===== src/rtl/prog_loader.sv =====
// prog_loader: byte-stream program loader writing 12-bit words to program memory.
// Optional trailing XOR checksum byte enabled by macro PROG_LOADER_CHECKSUM_EN.
module prog_loader (
  input  logic        clk,
  input  logic        rst,
  input  logic        start,
  input  logic        in_valid,
  input  logic [7:0]  in_data,
  output logic        in_ready,
  output logic        LE,
  output logic [7:0]  LA,
  output logic [11:0] LI,
  output logic        load_done,
  output logic        busy,
  output logic        err
);

  typedef enum logic [2:0] {
    S_IDLE,
    S_COUNT,
    S_LO,
    S_HI,
    S_CSUM,
    S_DONE,
    S_ERROR
  } state_t;

  state_t      r_state;
  logic [7:0]  r_cnt;
  logic [7:0]  r_addr;
  logic [7:0]  r_lo;
  logic [7:0]  r_acc;

  state_t      w_state;
  logic [7:0]  w_cnt;
  logic [7:0]  w_addr;
  logic [7:0]  w_lo;
  logic [7:0]  w_acc;
  logic        w_le;
  logic [7:0]  w_la;
  logic [11:0] w_li;
  logic        w_done;
  logic        w_err;
  logic        w_xfer;
  logic        w_active;

  // in_ready mirrors the registered state, so a transfer is valid+ready.
  assign w_xfer = in_valid && in_ready;

  // Next-state and next-output logic.
  always_comb begin
    w_state = r_state;
    w_cnt   = r_cnt;
    w_addr  = r_addr;
    w_lo    = r_lo;
    w_acc   = r_acc;
    w_le    = 1'b0;
    w_la    = LA;
    w_li    = LI;
    w_done  = load_done;
    w_err   = err;
    unique case (r_state)
      S_IDLE, S_DONE, S_ERROR: begin
        if (start) begin
          w_state = S_COUNT;
          w_done  = 1'b0;
          w_err   = 1'b0;
          w_addr  = 8'd0;
          w_acc   = 8'd0;
        end
      end
      S_COUNT: begin
        if (w_xfer) begin
          w_acc = r_acc ^ in_data;
          w_cnt = in_data;
          if (in_data == 8'd0) begin
            w_state = S_DONE;
            w_done  = 1'b1;
          end else begin
            w_state = S_LO;
          end
        end
      end
      S_LO: begin
        if (w_xfer) begin
          w_acc   = r_acc ^ in_data;
          w_lo    = in_data;
          w_state = S_HI;
        end
      end
      S_HI: begin
        if (w_xfer) begin
          w_acc  = r_acc ^ in_data;
          w_le   = 1'b1;
          w_la   = r_addr;
          w_li   = {in_data[3:0], r_lo};
          w_addr = r_addr + 8'd1;
          w_cnt  = r_cnt - 8'd1;
          if (r_cnt != 8'd1) begin
            w_state = S_LO;
          end else begin
`ifdef PROG_LOADER_CHECKSUM_EN
            w_state = S_CSUM;
`else
            w_state = S_DONE;
            w_done  = 1'b1;
`endif
          end
        end
      end
      S_CSUM: begin
        if (w_xfer) begin
`ifdef PROG_LOADER_CHECKSUM_EN
          if (in_data == r_acc) begin
            w_state = S_DONE;
            w_done  = 1'b1;
          end else begin
            w_state = S_ERROR;
            w_err   = 1'b1;
          end
`else
          w_state = S_DONE;
          w_done  = 1'b1;
`endif
        end
      end
      default: w_state = S_IDLE;
    endcase
  end

  assign w_active = (w_state == S_COUNT) || (w_state == S_LO) ||
                    (w_state == S_HI) || (w_state == S_CSUM);

  // State, datapath and registered outputs; reset wins over everything.
  always_ff @(posedge clk) begin
    if (!rst) begin
      r_state   <= S_IDLE;
      r_cnt     <= 8'd0;
      r_addr    <= 8'd0;
      r_lo      <= 8'd0;
      r_acc     <= 8'd0;
      in_ready  <= 1'b0;
      LE        <= 1'b0;
      LA        <= 8'd0;
      LI        <= 12'd0;
      load_done <= 1'b0;
      busy      <= 1'b0;
      err       <= 1'b0;
    end else begin
      r_state   <= w_state;
      r_cnt     <= w_cnt;
      r_addr    <= w_addr;
      r_lo      <= w_lo;
      r_acc     <= w_acc;
      in_ready  <= w_active;
      LE        <= w_le;
      LA        <= w_la;
      LI        <= w_li;
      load_done <= w_done;
      busy      <= w_active;
      err       <= w_err;
    end
  end

endmodule


===== config.mk =====
export PLATFORM = ihp-sg13g2
export DESIGN_NAME = prog_loader
export DESIGN_NICKNAME = d
export VERILOG_FILES = /design/src/rtl/prog_loader.sv
export SDC_FILE = /design/constraint.sdc
export NUM_CORES = 1
export LEC_CHECK = 0
export BUFFER_PORTS_ARGS = -buffer_cell sg13g2_buf_2
export CORE_UTILIZATION = 31
export DETAILED_ROUTE_END_ITERATION = 7
export HOLD_SLACK_MARGIN = 0.05
export PLACE_DENSITY = 0.5
export RECOVER_POWER = 100
export SYNTH_ARGS = -nofsm -noshare
export SYNTH_HDL_FRONTEND = slang
export SYNTH_SLANG_ARGS = --single-unit

===== constraint.sdc =====
create_clock -name clk -period 1.1 [get_ports clk]
set_clock_uncertainty 0.1 [all_clocks]
set_input_delay 0.11 -clock clk [delete_from_list [all_inputs] [get_ports clk]]
set_output_delay 0.11 -clock clk [all_outputs]
set_load 0.02 [all_outputs]

Word level (Yosys, flattened, before mapping)
Index checks and enable logic that the tools add are counted.
{ "op_classes": {"addsub": 2, "mux": 22, "n_eq_ne": 17, "n_reduce_logical": 16} }
{ "op_table": {"columns": ["op", "count"], "rows": [
  ["$mux W8", 4],
  ["$pmux W8 S2", 2],
  ["$mux W3", 7],
  ["$pmux W3 S5", 1],
  ["$eq A3 B2 Y1 const B", 4],
  ["$eq A3 B3 Y1 const B", 4],
  ["$ne A2 B2 Y1 const B", 6],
  ["$add A8 B1 Y8 const B", 1],
  ["$logic_not A8 Y1", 1],
  ["$ne A8 B1 Y1 const B", 1],
  ["$sub A8 B1 Y8 const B", 1],
  ["$mux W1", 7],
  ["$reduce_and A7 Y1", 1],
  ["$eq A3 B1 Y1 const B", 2],
  ["$reduce_and A2 Y1", 3],
  ["$reduce_and A3 Y1", 2],
  ["$pmux W1 S4", 1],
  ["$reduce_bool A2 Y1", 2],
  ["$reduce_bool A4 Y1", 1],
  ["$logic_not A3 Y1", 1],
  ["$logic_or A1 B1 Y1", 3],
  ["$reduce_or A3 Y1", 1],
  ["$logic_and A1 B1 Y1", 1]
]} }
{ "word_totals": {"inputBits": 12, "reg_bits": 50} }

Depth between registers and ports, before layout
Gate-level depths: netlist of run 1.
{ "depth": {"ltp_word": 8, "ltp_mapped": 7} }

Worst setup path before layout of run 1
Ideal clock, no wire load.
{ "synth_timing": {"path_kind": "register -> register", "from": "reg, netlist name busy", "to": "reg r_addr[5]", "setup_time_ps": 125, "n_path_buf": 1, "arrival_ps": 922, "required_time_ps": 875, "stages_incl_launch_ff": 7, "slack_ps": -48, "path_cell_list": "dfrbpq_1 -> and2_1 -> a221oi_1 -> buf_4 -> nor4_2 -> a21o_1 -> a21oi_1"} }
{ "synth_rtl": {"columns": ["element", "line_no", "rtl"], "rows": [
  ["to (signal assigned)", "152", "r_addr <= w_addr;"],
  ["to (decl)", "30", "logic [7:0] r_addr;"]
]} }

Final worst setup path of run 1
{ "layout_timing": {"from": "reg r_state[2]", "to": "reg r_addr[5]"} }
{ "layout_between": {"elab_chain_len": 4, "word_cells_on_any_way": 10} }
{ "layout_rtl": {"columns": ["element", "line_no", "rtl"], "rows": [
  ["from (decl)", "28", "state_t r_state;"],
  ["from (signal assigned)", "150", "r_state <= w_state;"],
  ["$eq A3 B3 Y1 or $logic_not A3 Y1 (tied branches)", "62", "unique case (r_state)"],
  ["$reduce_or A3 Y1", "62", null],
  ["$ne A2 B2 Y1 (no source line) or $reduce_bool A2 Y1 (tied branches)", null, null],
  ["$reduce_and A3 Y1 (no source line)", null, null]
]} }
Parallel ways exist; a longest one is shown, timed or not.
A chain may end at the register's enable or synchronous reset.

==> results_dict.tcl, run 1 <==
set metrics [dict create \
    required_ps 1120 \
    reg2regPathDepth 5 \
    gr-total-overflow 0 \
    design_area_um2 6680 \
    htree_levels 3 \
    dpl.hpwl_um 7850 \
    max_stage_delay_ps 230 \
    finalCritPeriodShare 1.04 \
    finalHoldViolations 0 \
    n_antenna_cell 0 \
    clkTransAtPathRegs_ps 60 \
    slowest_stage "dfrbpq_2" \
    io_buffers 35 \
    cp_data_arrival_time_ps 1170 \
    root_buffer "buf_4" \
    hp-class "in -> reg" \
    yosys_warnings 1 \
    fmax_ghz 0.871 \
    core_region_area_um2 15000 \
    critPathCaptureType "register" \
    clock_path_buffers 2 \
    drive_above_1_share 0.222 \
    drv_fanout 0 \
    design.die.area_um2 25300 \
    dieHeight_um 159 \
    synthCells 302 \
    rows 32 \
    r2r_end "r_addr[5]$_SDFFE_PN0P_" \
    fin_ws_ps -47.7 \
    start_util 0.319 \
    crit_path_start_kind "register" \
    violations "negative setup slack" \
    leakage_uw 0.546 \
    nets 480 \
    finalNonFillerCells 473 \
    grtUsageTotal 0.0572 \
    ant_nets 0 \
    route.detailed.drc 0 \
    synth_top_area_share 0.512 \
    drt_iter0_drc 127 \
    place_inst 442 \
    syn_area_um2 4780 \
    grt_pass1_vias 2590 \
    fillers 954 \
    via_count 2506 \
    routed_wl_um 10100 \
    drv_cap 0 \
    synth_area_leaders "dfrbpq_1 51%, a21oi_1 7.6%, o21ai_1 6.4%" \
    io_pins 37 \
    first_pass_iters 4 \
    setup_violations 42 \
    via_per_inst 5.30 \
    reg2reg_slack_ps -50 \
    clk_latency_ps 240 \
    seq_area_frac_synth 0.512 \
    power-per-cell-area_nw_per_um2 534 \
    hold_depth 4 \
    grt_first_pass_wirelength_um 16600 \
    path_max_fanout 7 \
    yosys.cell_types.count 33 \
    r2r_start "r_state[2]$_SDFF_PN0_" \
    maxSlewHeadroom 0.927 \
    routedWlPerCell_um 21.3 \
    die_width_um 159 \
    worstMarginPinSlew_ps 182 \
    grt_max_degree 9 \
    slew_viol_final 0 \
    cts_tree "done" \
    setup.worst_path.class "reg -> reg" \
    register_area_um2 2460 \
    multi_input_area_um2 2210 \
    cp_cell_sequence "xnor2_1 > a21oi_2 > nor4_2 > a21o_1 > a21oi_1" \
    clkSinkCount 50 \
    antenna_found_initial 0 \
    syn2layout_area_growth_pct 39.6 \
    endpoint "r_addr[5]$_SDFFE_PN0P_" \
    cts_buffers 9 \
    startpoint "r_state[2]$_SDFF_PN0_" \
    place_area_um2 5990 \
    taps 0 \
    yosysTopAreaCell "dfrbpq_1" \
    vdd_ir_drop_max_mv 6.64 \
    outcome "finished, violations left" \
    postSynthAreaPerCell_um2 15.8 \
    rsz0062_at_grt "yes" \
    place_congestion 0.479 \
    ys_ff_latch 50 \
    period_minus_slack_ps 1150 \
]
==> metal layers <==
metal	GRT usage	vias to the layer above	wire, µm
Metal5	0	-	0
Metal1	-	1370	-
Metal3	0.0911	28	4380
Metal2	0.144	1108	5600
Metal4	0	0	104
==> how the worst min path moves through the flow <==
stage | from | end | slack [ps]
2_1_floorplan | in_data[2] | LI[10]$_SDFFE_PN0P_ | 120
3_3_place_gp | r_lo[5]$_SDFFE_PN0P_ | LI[5]$_SDFFE_PN0P_ | 190
3_5_place_dp | r_lo[5]$_SDFFE_PN0P_ | LI[5]$_SDFFE_PN0P_ | 180
4_1_cts | in_data[7] | r_lo[7]$_SDFFE_PN0P_ | 50
5_1_grt | in_data[7] | r_lo[7]$_SDFFE_PN0P_ | 60
6_report | in_data[7] | r_lo[7]$_SDFFE_PN0P_ | 70
==> layout by cell type (no fill, tap or decap), types with 2 or more instances in the layout <==
master         count
nand2b_1          13
dfrbpq_2           5
or3_1              2
nand2_1           18
nor3_1             8
buf_1             83
tiehi             50
dlygate4sd3_1      4
dfrbpq_1          45
a221oi_1           6
nor2_1            20
nor4_2             3
buf_2             24
a21oi_2           13
and4_1             2
nand3_1            8
a22oi_1            5
o21ai_1           34
nor2b_1            2
buf_16             5
nor2b_2            3
buf_8             10
buf_4             12
nand4_1            2
nor3_2             4
inv_1             19
a21o_1             6
a21oi_1           28
nand2_2           20
xnor2_1            7
nor2_2             3
==> power by group <==
group          switching (µW)  total, µW  internal (µW)
Combinational             182        319            136
Sequential               13.9       2500           2480
Clock                     421        750            328
==> final cells by class <==
class / instances / share of cell area
inverter: 14 / 0.0122
multi-input combinational: 214 / 0.331
clock buffer: 10 / 0.0206
timing repair buffer: 128 / 0.207
clock inverter: 6 / 0.00489
sequential: 50 / 0.368
tie: 51 / 0.0554
==> Yosys cell counts, drive strengths merged <==
cell type / instances
a21o: 7
a21oi: 41
a221oi: 6
a22oi: 5
and2: 2
and4: 2
buf: 22
dfrbpq: 50
inv: 14
mux2: 1
nand2: 38
nand2b: 13
nand3: 8
nand3b: 1
nand4: 2
nor2: 23
nor2b: 5
nor3: 12
nor4: 4
o21ai: 34
or3: 2
or4: 1
tiehi: 1
tielo: 1
xnor2: 7
==> critical path, delay by kind of cell (launching register included) <==
family | cells | cell delay [ps]
DFF | 1 | 230
and+or+nand+nor | 1 | 220
xor gates and xnor gates | 1 | 120
AOI/OAI and AO/OA | 3 | 350
==> timing repair <==
action | CTS | global route
setup buffers | 8 | 4
setup endpoints to repair | 44 | 49
hold endpoints to repair | 5 | 0
gates resized for setup | 38 | 26
pin swaps | 12 | 11
hold buffers | 4 | 0
==> kinds of logic after synthesis <==
logic type / after synthesis / synth area share
xor+xnor: 7 / 0.0212
flops: 50 / 0.512
other cells: 2 / 0.00304
simple gates: 113 / 0.207
buf+inv: 36 / 0.0615
mux: 1 / 0.00379
compound gates: 93 / 0.192
==> per-stage QoR <==
step,worst slack (ps),setup TNS [ps],hold slack (ps),util,power [µW]
3_3_place_gp,-52.1,-359,187,0.400,2810
4_1_cts,-50.0,-685,54.2,0.436,3600
6_report,-47.7,-1120,68.6,0.446,3560
3_5_place_dp,-60.7,-866,183,0.400,2810
5_1_grt,-132,-4180,58.7,0.446,3720
2_1_floorplan,-4.58,-4.58,116,-,2690
==> flip-flops by register name (all words and copies together) (netlist names) <==
| register | cells |
|---|---|
| LA | 8 |
| LE | 1 |
| LI | 12 |
| busy | 1 |
| load_done | 1 |
| r_addr | 8 |
| r_cnt | 8 |
| r_lo | 8 |
| r_state | 3 |
No activity file was read; power rests on OpenSTA's default activity.
==> inputs of run 2 (changes only) <==
Settings changed: PLACE_DENSITY 0.5 to 0.55.
==> run 2 against run 1 <==
Combinational power is 9.7% higher. Cell count is 4.7% higher. Via count up 5.8%. Critical path type unchanged. Sequential share of layout area is 0.80 points lower. Wire length up 2.6%. Global-route usage down 0.069 points. Maximum frequency is 4.0% lower. The flow still finishes with violations (negative setup slack).
==> results_dict.tcl, run 2 (synthesis gave the netlist of run 1 again) <==
set metrics [dict create \
    required_ps 1120 \
    place_area_um2 5960 \
    top_register "LI" \
    nets 502 \
    setup_violations 46 \
    largest_reg_flops 12 \
    cts_tree "done" \
    power-per-cell-area_nw_per_um2 529 \
    io_pins 37 \
    drv_cap 0 \
    routedWlPerCell_um 20.9 \
    io_buffers 35 \
    violations "negative setup slack" \
    power.total_uw 3610 \
    power.switching_uw 647 \
    fmax_ghz 0.836 \
    setup.worst_path.class "reg -> reg" \
    drv_fanout 0 \
    route.detailed.drc 0 \
    p_seq_frac 0.691 \
    slew_viol_final 0 \
    design_area_um2 6830 \
    rows 32 \
    ant_nets 0 \
    clock_path_buffers 2 \
    p_int_uw 2960 \
    antenna_found_initial 0 \
    maxSlewHeadroom 0.926 \
    dieHeight_um 159 \
    place_congestion 0.475 \
    cp_data_arrival_time_ps 1220 \
    clkTransAtPathRegs_ps 60 \
    post-place-ws_ps -80.8 \
    clockPowerShare 0.212 \
    path_max_fanout 6 \
    leakage_uw 0.539 \
    place_inst 446 \
    taps 0 \
    syn2layout_area_growth_pct 42.8 \
    comb_power_share 0.097 \
    first_pass_iters 4 \
    grt_first_pass_wirelength_um 16700 \
    via_count 2652 \
    drive_above_1_share 0.214 \
    die_width_um 159 \
    hold_slack_ps 58.4 \
    vdd_ir_drop_max_mv 16.6 \
    clk_latency_ps 240 \
    via_per_inst 5.36 \
    start_util 0.319 \
    crit_path_start_kind "register" \
    htree_levels 3 \
    grt_pass1_vias 2726 \
    finalHoldViolations 0 \
    cts_buffers 9 \
    worstMarginPinSlew_ps 187 \
    finalNonFillerCells 495 \
    rsz0062_at_grt "yes" \
    hp-class "in -> reg" \
    finalCritPeriodShare 1.09 \
    gr-total-overflow 0 \
    outcome "finished, violations left" \
    clkSinkCount 50 \
    switching_share 0.179 \
    core_region_area_um2 15000 \
    design.die.area_um2 25300 \
    grt_max_degree 9 \
    root_buffer "buf_4" \
    n_antenna_cell 0 \
    critPathCaptureType "register" \
    dpl.hpwl_um 7640 \
    routed_wl_um 10400 \
    grtUsageTotal 0.0566 \
    period_minus_slack_ps 1200 \
    fin_ws_ps -95.8 \
    layout_common_cells "96 x buf_1, 50 x tiehi, 45 x dfrbpq_1" \
    drt_iter0_drc 207 \
    mostFrequentLayoutCell "buf_1" \
]
## run 2: cell types whose count changed in the layout (fill, tap and decap cells not counted), sizes merged
cell,before,now
buf,134,154
dlygate4sd3,4,6
## run 2: critical path, cell delays in order (launching register included)
cell	delay, ps
dfrbpq_2	220
buf_2	90
nand3b_1	150
buf_1	110
buf_4	90
buf_1	70
buf_1	60
o21ai_1	100
a21oi_1	80
## run 2: layout make-up
type                    instances  area, µm²
tie cells                      51        370
flip-flops and latches         50       2460
repair buffers                150       1540
inverters                      14       81.6
fillers                       939       8150
clock buffers                  10        138
clock inverters                 6       32.7
multi-input cells             214       2210
## run 2: final timing paths
kind                         end  cells past startpoint  slack [ps]                   from
max           LI[9]$_SDFFE_PN0P_                      8        -100  r_state[0]$_SDFF_PN0_
min          LI[11]$_SDFFE_PN0P_                      4          60             in_data[3]
max reg2reg   LI[9]$_SDFFE_PN0P_                      8        -100  r_state[0]$_SDFF_PN0_
min reg2reg   LI[2]$_SDFFE_PN0P_                      2         200   r_lo[2]$_SDFFE_PN0P_
## run 2: power by group through the flow
stage	clock network [µW]	registers (µW)	logic (µW)
5_1_grt	865	2490	390
4_1_cts	786	2490	311
6_report	767	2490	350
3_5_place_dp	0	2530	276
2_1_floorplan	0	2530	161
3_3_place_gp	0	2530	275
## run 2: per-layer routing
metal   track usage  vias to the layer above  wire length [µm]
Metal1            -                     1416                 -
Metal2        0.148                     1148              5710
Metal3       0.0842                       88              4160
Metal4      0.00195                        0               482
Metal5            0                        -                 0
## run 2: per-stage QoR
stage | TNS [ps] | util
2_1_floorplan | -4.58 | -
3_3_place_gp | -614 | 0.398
3_5_place_dp | -1290 | 0.398
4_1_cts | -1230 | 0.428
5_1_grt | -5320 | 0.456
6_report | -1800 | 0.456
## run 2: repair_timing
| item | 4_1_cts | 5_1_grt |
|---|---|---|
| setup endpoints to repair | 46 | 49 |
| gates resized for setup | 18 | 54 |
| pin swaps | 7 | 26 |
| hold buffers | 6 | 0 |
| setup buffers | 12 | 17 |
| endpoints found under the hold margin | 6 | 0 |
==> inputs of run 3 (changes only) <==
==> constraint.sdc (replaced) <==
create_clock -name clk -period 1.1 [get_ports clk]
set_clock_uncertainty 0.1 [all_clocks]
set_input_delay 0.11 -clock clk [delete_from_list [all_inputs] [get_ports clk]]
set_output_delay 0.11 -clock clk [all_outputs]
set_load 0.005 [all_outputs]
==> run 3 against run 2 <==
The flow still finishes with violations (negative setup slack). Via count shrank 2.6%. Count of clock-buffer cells in the layout is the same. Utilization grew 0.25 points. Cell area grew 0.56%. Sequential cell count is the same. Critical endpoint is now r_addr[5]$_SDFFE_PN0P_. Combinational power grew 9.4%. Cell count shrank 2.6%. Critical path depth shrank 1. Maximum frequency grew 3.8%. Hold slack gained 4.9 ps.
==> results_dict.tcl, run 3 (synthesis gave the netlist of run 1 again) <==
set metrics [dict create \
    outcome "finished, violations left" \
    violations "negative setup slack" \
    rsz0062_at_grt "yes" \
    core_region_area_um2 15000 \
    root_buffer "buf_4" \
    wl_metal4_um 365 \
    clk_latency_ps 230 \
    clkSinkCount 50 \
    routed_wl_um 10300 \
    clock_path_buffers 2 \
    crit_path_start_kind "register" \
    critPathCaptureType "register" \
    leakage_uw 0.538 \
    taps 0 \
    maxSlewHeadroom 0.924 \
    slowest_stage "dfrbpq_2" \
    setup.worst_path.class "reg -> reg" \
    via_per_inst 5.36 \
    fillers 946 \
    vdd_ir_drop_max_mv 6.39 \
    cp_cell_sequence "buf_8 > nor2b_2 > a221oi_1 > buf_4 > nor4_2 > nand3_1 > a21oi_2" \
    final_util 0.458 \
    cts_buffers 9 \
    finalHoldViolations 0 \
    route.detailed.drc 0 \
    dpl.hpwl_um 7670 \
    finalCritPeriodShare 1.05 \
    design.die.area_um2 25300 \
    drv_fanout 0 \
    start_util 0.319 \
    period_minus_slack_ps 1150 \
    io_buffers 35 \
    path_max_fanout 6 \
    gr-total-overflow 0 \
    grt_first_pass_wirelength_um 16000 \
    grt_max_degree 9 \
    routedWlPerCell_um 21.3 \
    drt_iter0_drc 118 \
    hp-class "in -> reg" \
    mostFrequentLayoutCell "buf_1" \
    clkTransAtPathRegs_ps 50 \
    via_count 2583 \
    largest_reg_flops 12 \
    fin_ws_ps -51.9 \
    design_area_um2 6870 \
    syn2layout_area_growth_pct 43.6 \
    layout_common_cells "80 x buf_1, 50 x tiehi, 46 x dfrbpq_1" \
    wl_metal3_um 4090 \
    setup_violations 36 \
    ant_nets 0 \
    slew_viol_final 0 \
    fmax_ghz 0.868 \
    grtUsageTotal 0.0542 \
    place_congestion 0.467 \
    cts_tree "done" \
    top_register "LI" \
    required_ps 1110 \
    htree_levels 3 \
    rows 32 \
    max_stage_delay_ps 220 \
    grt_pass1_vias 2593 \
    worstMarginPinSlew_ps 191 \
    die_width_um 159 \
    tns_ps -927 \
    cp_data_arrival_time_ps 1170 \
    drive_above_1_share 0.230 \
    power-per-cell-area_nw_per_um2 526 \
    first_pass_iters 4 \
    wl_metal2_um 5810 \
    post-place-ws_ps -72.5 \
    nets 489 \
    antenna_found_initial 0 \
    n_antenna_cell 0 \
    dieHeight_um 159 \
    place_area_um2 5950 \
    io_pins 37 \
    drv_cap 0 \
]
## run 3: repair_timing
action                                 CTS  global route
endpoints found under the hold margin    6             0
pin swaps                               25            22
setup buffers                           15             8
setup endpoints to repair               43            50
resized for setup                       41            35
hold buffers                             5             0
## run 3: metal layers
metal	vias to the layer above	global-route usage	part of all wire
Metal3	72	0.0800	0.40
Metal2	1116	0.145	0.57
Metal5	-	0	0
Metal1	1395	-	-
Metal4	0	0	0.036
## run 3: power by group
group | switching (µW) | internal [µW]
sequential | 14.7 | 2480
clock | 400 | 328
combinational | 196 | 187
## run 3: final timing paths
path | slack [ps] | startpoint | cells past startpoint | endpoint
worst max-delay path | -50 | r_state[0]$_SDFF_PN0_ | 7 | r_addr[5]$_SDFFE_PN0P_
worst min-delay path | 60 | in_data[3] | 4 | r_lo[3]$_SDFFE_PN0P_
worst max register to register | -50 | r_state[0]$_SDFF_PN0_ | 7 | r_addr[5]$_SDFFE_PN0P_
worst min register to register | 200 | r_lo[3]$_SDFFE_PN0P_ | 2 | LI[3]$_SDFFE_PN0P_
## run 3: metrics by stage
stage	total power [µW]	hold slack, ps	instances
6_report	3610	63.3	482
5_1_grt	3750	53.3	482
4_1_cts	3590	56.7	475
3_5_place_dp	2810	184	439
3_3_place_gp	2810	182	439
2_1_floorplan	2690	116	351
## run 3: final cells by class
cell class,instances,area [µm²],area share
Timing Repair Buffer,137,1570,0.229
Multi-Input combinational cell,214,2210,0.322
Inverter,14,87.1,0.0127
Clock buffer,10,138,0.0201
Clock inverter,6,32.7,0.00476
Tie cell,51,370,0.0539
Sequential cell,50,2460,0.358
## run 3: worst max-delay path, delay by kind of cell, from the launching register on
family                 cells  cell delay, ps
AO/OA/AOI/OAI              2             140
buffers and inverters      2             210
flip-flops                 1             220
AND/OR/NAND/NOR            3             370
